[config.mk]
export PLATFORM = ihp-sg13g2
export DESIGN_NAME = fifo_rd_streamer
export DESIGN_NICKNAME = d
export VERILOG_FILES = /design/src/rtl/fifo_rd_pkg.sv /design/src/rtl/stream_skid_buf.sv /design/src/rtl/fifo_rd_streamer.sv
export SDC_FILE = /design/constraint.sdc
export NUM_CORES = 1
export LEC_CHECK = 0
export BUFFER_PORTS_ARGS = -buffer_cell sg13g2_buf_2
export CORE_MARGIN = 20
export CORE_UTILIZATION = 45
export DETAILED_ROUTE_END_ITERATION = 8
export PLACE_DENSITY = 0.72
export SLEW_MARGIN = 25
export SYNTH_ARGS = -nofsm -noshare
export SYNTH_HDL_FRONTEND = slang
export SYNTH_HIERARCHICAL = 1
export SYNTH_SLANG_ARGS = --single-unit
[constraint.sdc]
create_clock -name clk -period 1.6 [get_ports clk]
set_clock_uncertainty 0.15 [all_clocks]
set_input_delay 0.16 -clock clk [delete_from_list [all_inputs] [get_ports clk]]
set_output_delay 0.16 -clock clk [all_outputs]
set_load 0.05 [all_outputs]
[src/rtl/fifo_rd_pkg.sv]
// Shared types and sizing for the async-FIFO read-side streamer.
package fifo_rd_pkg;

  typedef enum logic [1:0] {
    IDLE   = 2'd0,
    ACTIVE = 2'd1,
    STOP   = 2'd2
  } state_t;

  localparam int unsigned BUF_DEPTH = 2;
  localparam int unsigned BUF_CNT_W = $clog2(BUF_DEPTH + 1);
  localparam int unsigned BUF_IDX_W = $clog2(BUF_DEPTH);

endpackage

[src/rtl/stream_skid_buf.sv]
// Small register FIFO that absorbs the read latency of the async FIFO.
// The head always sits in mem[0], so head_data is a plain register output.
module stream_skid_buf
  import fifo_rd_pkg::*;
#(
  parameter int unsigned WIDTH = 8
) (
  input  logic                 clk,
  input  logic                 rst_n,
  input  logic                 push,
  input  logic [WIDTH-1:0]     push_data,
  input  logic                 pop,
  input  logic                 clear,
  output logic [BUF_CNT_W-1:0] count,
  output logic [WIDTH-1:0]     head_data,
  output logic                 overflow
);

  logic [WIDTH-1:0]     mem [BUF_DEPTH];
  logic                 pop_ok;
  logic                 push_ok;
  logic [BUF_IDX_W-1:0] wr_idx;

  assign pop_ok    = pop && (count != '0);
  assign overflow  = push && !pop_ok && (count == BUF_CNT_W'(BUF_DEPTH));
  assign push_ok   = push && !overflow;
  assign head_data = mem[0];
  // New word lands behind whatever survives this cycle's pop.
  assign wr_idx    = BUF_IDX_W'(count - BUF_CNT_W'(pop_ok));

  always_ff @(posedge clk or negedge rst_n) begin
    if (!rst_n) begin
      count <= '0;
      for (int unsigned i = 0; i < BUF_DEPTH; i++) begin
        mem[i] <= '0;
      end
    end else if (clear) begin
      count <= '0;
    end else begin
      if (pop_ok) begin
        for (int unsigned i = 0; i + 1 < BUF_DEPTH; i++) begin
          mem[i] <= mem[i+1];
        end
      end
      if (push_ok) begin
        mem[wr_idx] <= push_data;
      end
      count <= count + BUF_CNT_W'(push_ok) - BUF_CNT_W'(pop_ok);
    end
  end

  a_no_overflow : assert property (@(posedge clk) disable iff (!rst_n) !(overflow && !clear));

endmodule

[src/rtl/fifo_rd_streamer.sv]
// Read-side master for the async FIFO: pops words without underflow and
// presents them as a valid/ready stream at one word per clock.
module fifo_rd_streamer
  import fifo_rd_pkg::*;
#(
  parameter int unsigned WIDTH     = 8,
  parameter int unsigned CNT_WIDTH = 16
) (
  input  logic                 clk,
  input  logic                 rst_n,
  input  logic                 en,
  input  logic                 flush,
  input  logic                 fifo_empty,
  input  logic [WIDTH-1:0]     fifo_rdata,
  input  logic                 fifo_underflow,
  output logic                 fifo_rd_en,
  output logic                 m_valid,
  output logic [WIDTH-1:0]     m_data,
  input  logic                 m_ready,
  output logic [CNT_WIDTH-1:0] word_count,
  output logic                 busy,
  output logic                 err_underflow
);

  localparam int unsigned OUT_W = BUF_CNT_W + 1;

  state_t               state;
  state_t               state_nxt;
  logic                 inflight;
  logic                 drop;
  logic                 push;
  logic                 pop;
  logic                 overflow;
  logic [BUF_CNT_W-1:0] count;
  logic [OUT_W-1:0]     outstanding;

  assign m_valid = (count != '0);
  assign pop     = m_valid && m_ready;
  // A return landing in a flush cycle is discarded instead of pushed.
  assign drop    = inflight && flush;
  assign push    = inflight && !drop;
  assign busy    = (state != IDLE) || m_valid;

  assign outstanding = OUT_W'(count) + OUT_W'(inflight) - OUT_W'(pop);
  assign fifo_rd_en  = (state == ACTIVE) && !fifo_empty && !flush &&
                       (outstanding < OUT_W'(BUF_DEPTH));

  always_comb begin
    state_nxt = state;
    if (flush) begin
      state_nxt = en ? ACTIVE : IDLE;
    end else begin
      unique case (state)
        IDLE:    if (en) state_nxt = ACTIVE;
        ACTIVE:  if (!en) state_nxt = STOP;
        STOP: begin
          if (en)            state_nxt = ACTIVE;
          else if (!inflight) state_nxt = IDLE;
        end
        default: state_nxt = IDLE;
      endcase
    end
  end

  always_ff @(posedge clk or negedge rst_n) begin
    if (!rst_n) begin
      state         <= IDLE;
      inflight      <= 1'b0;
      word_count    <= '0;
      err_underflow <= 1'b0;
    end else begin
      state         <= state_nxt;
      inflight      <= fifo_rd_en;
      word_count    <= word_count + CNT_WIDTH'(pop);
      err_underflow <= err_underflow || fifo_underflow || overflow;
    end
  end

  stream_skid_buf #(
    .WIDTH(WIDTH)
  ) u_buf (
    .clk       (clk),
    .rst_n     (rst_n),
    .push      (push),
    .push_data (fifo_rdata),
    .pop       (pop),
    .clear     (flush),
    .count     (count),
    .head_data (m_data),
    .overflow  (overflow)
  );

endmodule

==> results of run 1 <==
## metrics by stage
stage	util	instance area, sq um
global route	0.599	4020
finish	0.599	4020
global placement	0.546	3660
detailed placement	0.546	3660
floorplan	-	3250
CTS	0.599	4020
## sequential cells by signal (all words and copies together) (netlist names)
register         count
err_underflow        1
inflight             1
state                2
u_buf/count          2
u_buf/head_data      8
u_buf/mem            8
word_count          16
## per-layer routing
layer / global-route usage / vias up / wire length, um
Metal1: - / 754 / -
Metal2: 0.121 / 569 / 2920
Metal3: 0.0898 / 10 / 2630
Metal4: 0 / 0 / 35
Metal5: 0 / - / 0
## cells by family (layout without fill, tap and decap cells)
kind of cell / after synthesis / count (layout) / synth area share
and+or+nand+nor: 50 / 50 / 0.156
DFF: 38 / 38 / 0.573
buffers and inverters: 34 / 106 / 0.0659
AOI/OAI and AO/OA: 25 / 25 / 0.0770
xor gates and xnor gates: 16 / 16 / 0.0715
muxes: 10 / 10 / 0.0559
## final timing paths
path / from / to / slack (ns) / cells after the start
max: flush / u_buf/head_data[3]$_DFFE_PN0N_ / 0.15 / 8
min: rst_n / word_count[11]$_DFF_PN0_ / 0.01 / 1
max reg2reg: u_buf/count[0]$_DFF_PN0_ / u_buf/mem[0]$_DFFE_PN0P_ / 0.20 / 7
min reg2reg: word_count[15]$_DFF_PN0_ / word_count[15]$_DFF_PN0_ / 0.14 / 1
max in group asynchronous: rst_n / word_count[2]$_DFF_PN0_ / 0.88 / 3
min in group clk: m_ready / inflight$_DFF_PN0_ / 0.10 / 5
## cell type report
class | instances | area (sq um) | share of cell area
Multi-Input combinational cell | 101 | 1170 | 0.292
Clock buffer | 9 | 131 | 0.0325
Clock inverter | 2 | 10.9 | 0.00271
Sequential cell | 38 | 1860 | 0.463
Timing Repair Buffer | 72 | 717 | 0.178
Inverter | 23 | 125 | 0.0312
## critical path, delay by kind of cell
family,cells,cell delay [ns]
compound gates,3,0.36
buf+inv,4,0.74
simple gates,1,0.13
## where the power goes
| group | switching, mW | total [mW] | internal [mW] |
|---|---|---|---|
| Combinational | 0.201 | 0.307 | 0.106 |
| Sequential | 0.0408 | 1.42 | 1.38 |
| Clock | 0.200 | 0.409 | 0.209 |
| Total | 0.442 | 2.14 | 1.70 |
## placed cells by master (no fill, tap or decap), drive strengths merged
master,n
or2,2
nor3,3
or3,2
nand3b,1
and4,1
buf,68
and3,1
and2,3
a21oi,4
nor4,3
nand2b,3
mux2,10
a21o,1
nand4,10
a22oi,8
nand2,10
inv,25
dfrbpq,38
dlygate4sd3,13
xor2,2
nor2b,3
nand3,7
xnor2,14
nor2,1
o21ai,12
## repair_timing
action | CTS | global route
setup buffers | 0 | 0
hold buffers | 13 | 0
resized for setup | 0 | 0
endpoints found under the hold margin | 13 | 0
==> impl_results.md, run 1 <==
- Die Ht: 125 um
- Clock Tree Buf Depth: 2
- Top Ports: 43
- Fin cells: ~250
- Initial antenna violation count: 0
- Share of cells above drive strength 1: 0.237
- FF+latch count, synth: 38
- Count leader, synth: dfrbpq_1
- WS Path Type: in -> reg
- Max Slew Vio Count: 0
- 1st-iter DRT viols: 80
- Unrepaired setup endpoints after global routing: false
- GR Util All Layers: 0.0519
- Mapped Avg Cell Area: 18.8 sq um
- Hold WS: ~0.013 ns
- Core region area: roughly 6700 sq um
- CP Capture Type: flip-flop
- Worst EP required: 1.54 ns
- Arrival time worst endpoint: 1.39 ns
- H-tree lvl count: 3
- Synth top area cells: dfrbpq_1, xnor2_1, mux2_1
- Area Growth Syn to Fin: 23.7%
- Placer Congestion: ~0.52
- Placed Cells: 221
- Yosys warns: 4
- Tcrit/Tclk final: 0.903
- TritonCTS Buffers: 9
- Routed via count: 1,333
- Top-area cell type share of the netlist area: 0.573
- Max-fanout violation count: 0
- Avg Vias per Cell: 5.44
- Synth cell types: 32
- Synth Cell Area: 3250 sq um
- Tapcells: 0
- Fill cell count: 348
- Setup WS post-layout: approximately 0.15 ns
- Hold crit path type: in -> async
- # setup viols final: 0
- Number of global-route vias before repair: 1,402
- Slowest stage delay, CP: 0.36 ns
- Yosys top cell by area: dfrbpq_1
- Post-place setup slack: 0.204 ns
- Minimum clock period: 1.45 ns
- Worst vdd ir: a little over 4 mV
- Cells after Synth: 173
- TritonCTS clock tree: done
- Max Freq: 692 MHz
- Static Leak: 193 nW
- Clock Latency Late Sink: 0.22 ns
- DIE AREA: 15,600 sq um
- Largest net degree at the start of global routing: 9
- Cell area power density: 532 nW/um^2
- DRC viols: 0
- Post-synthesis sequential area ratio: 0.573
- Pre-antenna DRT Iters: 4
- Antenna-violating nets left: 0
- Clk sinks: 38
- Tot Pwr: 2.14 mW
- First-pass GRT wire length: about 8.8 mm
- Total wire length: 5.59 mm
- Wirelength per Cell: 22.8 um
- Setup TNS: 0 ns
- Relative slew slack: 0.915
- Synth top cells by count: dfrbpq_1, inv_1, xnor2_1
- Clk root buf: buf_4
- Tightest Pin Transition: 0.214 ns
- Clock transition at path regs: 0.04 ns
- Most used flip-flop cell after synthesis: dfrbpq_1
- Die width: 125 um
- Max-cap violations: 0
- Placement Rows: 21
- Crit start category: primary input
- Initial Util: 0.484
- Port buffer count: 42
- DP HPWL: 4.34 mm
- Total gr overflow: 0
- Final Net Count: 260
- CP max-delay cell: dlygate4sd3_1
- Syn_nets: 188
- Crit-path cells: dlygate4sd3_1 > buf_2 > nor2b_1 > inv_1 > a21o_1 > buf_1 > o21ai_1 > a22oi_1
- Status: completed
- Antenna diodes: 0
- Final hold vios: 0
- CP Max Fanout: 8
No activity file was read; power rests on OpenSTA's default activity.
==> inputs of run 2 (changes only) <==
--- a/config.mk
+++ b/config.mk
@@ -6,6 +6,7 @@
 export NUM_CORES = 1
 export LEC_CHECK = 0
 export BUFFER_PORTS_ARGS = -buffer_cell sg13g2_buf_2
+export CORE_ASPECT_RATIO = 0.8
 export CORE_MARGIN = 20
 export CORE_UTILIZATION = 45
 export DETAILED_ROUTE_END_ITERATION = 8
==> run 2 against run 1 <==
Net effect:
- power up 0.60%
- final area down 0.27%
- worst setup slack worse by 0.0022 ns
- clock-buffer cell count unchanged
- sequential power about the same
- hold slack worse by 0.0090 ns
- non-clock buffer count down 3
- combinational power about the same
- clock power up 3%
- critical path depth unchanged
- utilization down 0.91 points
- highest routed layer unchanged
==> impl_results.md, run 2 (synthesized netlist as in run 1, its figures left out) <==
- Clock Tree Buf Depth: 2
- Largest register FFs: 16
- Die width: about 130 um
- WS Path Type: in -> reg
- 1st-iter DRT viols: 75
- Arrival time worst endpoint: 1.40 ns
- Largest net degree at the start of global routing: 9
- R2r setup slk: ~0.17 ns
- Initial antenna violation count: 0
- Largest reg by FF count: word_count
- Final Util: 0.590
- Avg Vias per Cell: 5.79
- Slowest stage delay, CP: 0.36 ns
- WL Metal3: 2.66 mm
- Status: completed
- Fin cells: approximately 240
- Setup TNS: 0 ns
- Most frequent cells in the layout: buf_2, dfrbpq_1, inv_1
- Antenna-violating nets left: 0
- Final hold vios: 0
- H-tree lvl count: 3
- Share of cells above drive strength 1: 0.260
- Placer Congestion: 0.519
- Hold depth: 2
- TritonCTS Buffers: 9
- DIE AREA: approximately 16,000 sq um
- Worst hold endpoint: u_buf/mem[3]$_DFFE_PN0P_
- Total wire length: 6.11 mm
- CP Max Fanout: 8
- Crit Reg-Reg Startpoint: u_buf/count[0]$_DFF_PN0_
- Max-cap violations: 0
- Placement Rows: 19
- Antenna diodes: 0
- Relative slew slack: 0.885
- Metal2 Wirelength: 3.28 mm
- Bufs and invs on worst path: 4
- R2r endpoint: u_buf/head_data[7]$_DFFE_PN0N_
- Die Ht: 116 um
- Initial Util: 0.478
- GR Util All Layers: 0.0565
- Total gr overflow: 0
- Metal4 WL: between 150 and 200 um
- CP Capture Type: flip-flop
- Setup Fix Bufs, Post-CTS: 0
- CP max-delay cell: dlygate4sd3_1
- Worst vdd ir: 4.15 mV
- Max-fanout violation count: 0
- TritonCTS clock tree: done
- Clock transition at path regs: ~0.040 ns
- Unrepaired setup endpoints after global routing: false
- Critical hold path startpoint: fifo_rdata[3]
- Clock Latency Late Sink: between 0.2 and 0.25 ns
- FF-to-FF path depth: 7
- Crit-path cells: dlygate4sd3_1 > buf_2 > nor2b_2 > inv_1 > a21o_1 > buf_1 > o21ai_1 > a22oi_1
- Minimum clock period: 1.45 ns
- Clk sinks: 38
- Tapcells: 0
- Crit start category: primary input
- Routed via count: around 1,400
- First-pass GRT wire length: 9.49 mm
- DRC viols: 0
- Worst EP required: 1.55 ns
- Core region area: 6790 sq um
- Final Net Count: 257
- Max Slew Vio Count: 0
- Static Leak: 199 nW
- Tightest Pin Transition: 0.290 ns
- Pre-antenna DRT Iters: 4
- Number of global-route vias before repair: 1,491
- Tcrit/Tclk final: 0.905
- Crit path max-delay family: buffers and inverters
- Wirelength per Cell: 25.2 um
- Top Ports: 43
- Port buffer count: 42
- DP HPWL: roughly 4.5 mm
- Cell area power density: ~540 nW/um^2
- Clk root buf: buf_4
- # setup viols final: 0
- Max Freq: 691 MHz
- CP Launch Point: flush
- Placed Cells: 218
- Commonest non-fill, non-tap cell in the layout: buf_2
- Hold crit path type: in -> reg
- Area Growth Syn to Fin: 23.4%
run 2: worst register-to-register path: cells and delay by family, from the launching register on:
kind,cells,stage delay (ns)
AOI/OAI and AO/OA,4,0.56
and+or+nand+nor,1,0.07
DFF,1,0.19
buffers and inverters,2,0.32
run 2: repair_timing:
| item | in CTS | in global routing |
|---|---|---|
| hold endpoints to repair | 12 | 1 |
| endpoints found under the setup margin | 0 | 4 |
| gates resized for setup | 0 | 2 |
| hold buffers | 12 | 1 |
run 2: where the power goes:
group / switching [mW] / internal (mW)
clock network: 0.210 / 0.210
registers: 0.0400 / 1.38
logic: 0.204 / 0.106
run 2: worst max path at each step:
stage                                           to  slack [ns]  cells past startpoint
floorplan                       inflight$_DFF_PN0_        0.07                      3
global placement          u_buf/mem[7]$_DFFE_PN0P_        0.22                      7
detailed placement        u_buf/mem[5]$_DFFE_PN0P_        0.12                      7
CTS                 u_buf/head_data[1]$_DFFE_PN0N_        0.07                      8
global route        u_buf/head_data[7]$_DFFE_PN0N_        0.06                      7
finish              u_buf/head_data[1]$_DFFE_PN0N_        0.15                      8
run 2: final cells by class:
type / instances / area, sq um
flip-flops and latches: 38 / 1860
clock inverters: 2 / 10.9
repair buffers: 69 / 700
inverters: 23 / 127
clock buffers: 9 / 131
fillers: 349 / 2790
multi-input cells: 101 / 1180
run 2: metrics by stage:
step	total power [mW]	setup WS (ns)	hold slack (ns)	area, sq um
5_1_grt	2.22	0.0589	0.000990	4010
2_1_floorplan	1.63	0.0688	0.0679	3250
3_5_place_dp	1.73	0.120	0.127	3650
3_3_place_gp	1.73	0.217	0.120	3650
6_report	2.15	0.153	0.00371	4010
4_1_cts	2.16	0.0724	0.000660	3980
run 2: routing by layer:
| layer | track usage | share of wire |
|---|---|---|
| Metal4 | 0.00146 | 0.028 |
| Metal3 | 0.0863 | 0.44 |
| Metal5 | 0 | 0 |
| Metal2 | 0.144 | 0.54 |
==> inputs of run 3 (changes only) <==
--- a/config.mk
+++ b/config.mk
@@ -5,12 +5,13 @@
 export SDC_FILE = /design/constraint.sdc
 export NUM_CORES = 1
 export LEC_CHECK = 0
+export ABC_AREA = 1
 export BUFFER_PORTS_ARGS = -buffer_cell sg13g2_buf_2
 export CORE_ASPECT_RATIO = 0.8
 export CORE_MARGIN = 20
 export CORE_UTILIZATION = 45
 export DETAILED_ROUTE_END_ITERATION = 8
-export PLACE_DENSITY = 0.72
+export PLACE_DENSITY = 0.71
 export SLEW_MARGIN = 25
 export SYNTH_ARGS = -nofsm -noshare
 export SYNTH_HDL_FRONTEND = slang
==> run 3 against run 2 <==
Net effect:
- utilization fell by 1.4 points
- critical path depth rose by 3
- synthesized cell count rose by 35%
- die area rose by 6.0%
- first-iteration DRC count rose by 28%
- global-route usage fell by 0.13 points
- register-to-register slack got worse by 0.15 ns
- hold slack improved by 0.0017 ns
- clock-buffer cell count rose by 5
- largest cell class unchanged
- critical endpoint is now word_count[15]$_DFF_PN0_
- sequential power barely moved
- final area rose by 7.5%
- final cell count rose by 30%
==> impl_results.md, run 3 <==
- Share of cells above drive strength 1: 0.232
- Avg Vias per Cell: 5.31
- Synthesized-area fraction occupied by and/or/nand/nor cells: 0.325
- First-pass GRT wire length: 10.1 mm
- H-tree lvl count: 3
- Total wire length: 6.18 mm
- Antenna-violating nets left: 0
- R2r setup slk: 0.02 ns
- Largest register FFs: 16
- Area Growth Syn to Fin: 21.8%
- Cell area power density: 508 nW/um^2
- Unrepaired setup endpoints after global routing: true
- Largest family of logic cells by synthesized area: simple AND/OR/NAND/NOR gates
- Clock Latency Late Sink: around 0.23 ns
- Worst EP required: about 1.6 ns
- Number of global-route vias before repair: 1,760
- WS Path Type: reg -> reg
- Synth cell types: 23
- Max Slew Vio Count: 0
- Clk sinks: 38
- Clock Tree Buf Depth: 2
- Synth Cell Area: 3540 sq um
- Yosys top cell by area: dfrbpq_1
- Total gr overflow: 0
- Bufs and invs on worst path: 0
- Static Leak: 219 nW
- CP Launch Point: u_buf/count[0]$_DFF_PN0_
- Worst vdd ir: around 5.0 mV
- Most frequent cells in the layout: nand2_1, buf_2, dfrbpq_1
- # setup viols final: 0
- Synth top area cells: dfrbpq_1, nand2_1, nor2_1
- CP Max Fanout: 3
- Most used flip-flop cell after synthesis: dfrbpq_1
- Minimum clock period: 1.58 ns
- Final Util: 0.576
- Placed Cells: between 200 and 300
- Max-fanout violation count: 0
- 1st-iter DRT viols: 96
- CP max-delay cell: dfrbpq_2
- Max-cap violations: 0
- Top Ports: 43
- DIE AREA: around 17,000 sq um
- Mux contribution to synthesized area: 0
- TritonCTS clock tree: done
- Synth top cells by count: nand2_1, dfrbpq_1, nor2_1
- Clock transition at path regs: 0.05 ns
- Count leader, synth: nand2_1
- Post-synthesis sequential area ratio: 0.526
- CP Capture Type: flip-flop
- Compound-Gate Fraction of Synth Area: 0.0441
- Antenna diodes: 0
- Final hold vios: 0
- Largest reg by FF count: word_count
- Port buffer count: between 40 and 50
- Setup TNS: 0 ns
- Die width: 139 um
- Metal2 Wirelength: 3.12 mm
- Core region area: approximately 7500 sq um
- FF+latch count, synth: 38
- Clk root buf: buf_4
- WP depth: 11
- Mapped Avg Cell Area: between 15 and 20 sq um
- Crit Reg-Reg Startpoint: u_buf/count[0]$_DFF_PN0_
- Metal4 WL: 68 um
- Placement Rows: 20
- Die Ht: around 120 um
- GR Util All Layers: 0.0552
- Arrival time worst endpoint: 1.54 ns
- Hold crit path type: in -> reg
- Syn_nets: 248
- Max Freq: approximately 630 MHz
- Placer Congestion: 0.496
- Tcrit/Tclk final: 0.990
- Yosys warns: 4
- Critical hold path startpoint: fifo_rdata[3]
- Final Net Count: 324
- Top-area cell type share of the netlist area: 0.526
- WL Metal3: about 3 mm
- Tapcells: 0
- Initial Util: 0.473
- Crit path max-delay family: simple AND/OR/NAND/NOR gates
- Relative slew slack: 0.911
- FF-to-FF path depth: 11
- R2r endpoint: word_count[15]$_DFF_PN0_
- Crit-path cells: nor2_2 > nor3_2 > nand4_1 > nor3_2 > nand3_1 > nor3_2 > nand3_1 > nor2_1 > nand3_1 > nand2_1 > nand2_1
- Pre-antenna DRT Iters: 4
- DRC viols: 0
- Commonest non-fill, non-tap cell in the layout: nand2_1
- Largest net degree at the start of global routing: 9
- Slowest stage delay, CP: 0.20 ns
- Fin cells: 314
- Tightest Pin Transition: 0.224 ns
- Wirelength per Cell: 19.7 um
- DP HPWL: 4.78 mm
- Status: completed
- Initial antenna violation count: 0
- Crit start category: flip-flop
- CP endpoint: word_count[15]$_DFF_PN0_
- Setup WS post-layout: 0.0162 ns
- TritonCTS Buffers: 9
- Top layer in use: Metal4
- Post-place setup slack: around 0.0074 ns
- Cells after Synth: 233
- Xor/xnor share of the synthesized area: 0.0369
- Routed via count: 1,668
run 3: changes by cell type in the layout (fill, tap and decap cells not counted), sizes merged, moves of 6 or more:
cell         previous run  this run
a22oi                   8         0
buf                    65        83
dlygate4sd3            13         7
mux2                   10         0
nand2                  10        59
nand3                   7        16
nand4                  10         1
nor2                    1        27
nor2b                   3        16
nor3                    3        14
xnor2                  14         4
run 3: what timing repair did:
item	in CTS	in global routing
hold buffers	7	0
resized for setup	1	1
setup buffers	0	5
pin swaps	0	4
endpoints found under the hold margin	8	0
setup endpoints to repair	1	12
run 3: worst min path at each step:
stage / end / slack, ns / depth (start not counted)
floorplan: err_underflow$_DFF_PN0_ / 0.11 / 0
global placement: word_count[8]$_DFF_PN0_ / 0.13 / 1
detailed placement: u_buf/head_data[4]$_DFFE_PN0N_ / 0.13 / 2
CTS: u_buf/mem[3]$_DFFE_PN0P_ / 0.004 / 3
global route: u_buf/mem[3]$_DFFE_PN0P_ / 0.002 / 3
finish: u_buf/mem[3]$_DFFE_PN0P_ / 0.005 / 3
run 3: worst min-delay path: cells and delay by family:
family,cells,cell delay [ns]
and+or+nand+nor,2,0.10
buffers and inverters,1,0.07
run 3: cell type report:
| cell class | instances | area, sq um |
|---|---|---|
| inverter | 22 | 127 |
| fill | 420 | 3170 |
| multi-input combinational | 162 | 1440 |
| clock inverter | 2 | 10.9 |
| sequential | 38 | 1870 |
| clock buffer | 14 | 167 |
| timing repair buffer | 76 | 693 |
run 3: metal layers:
metal	vias up	track usage
Metal1	919	-
Metal2	728	0.125
Metal3	21	0.0991
Metal4	0	0
Metal5	-	0
run 3: cells by family after synthesis:
family,count (synthesis)
buf+inv,33
simple gates,137
flops,38
compound gates,16
xor+xnor,9
run 3: report_power, final:
group          total [mW]  internal (mW)  switching [mW]
clock               0.471          0.245           0.226
combinational       0.292          0.108           0.184
sequential           1.43           1.39          0.0393
run 3: metrics by stage:
step	total power, mW	area [sq um]	hold WS (ns)
floorplan	1.62	3540	0.107
finish	2.19	4310	0.00540
detailed placement	1.72	3980	0.133
global placement	1.72	3980	0.129
global route	2.28	4310	0.00162
CTS	2.20	4270	0.00386
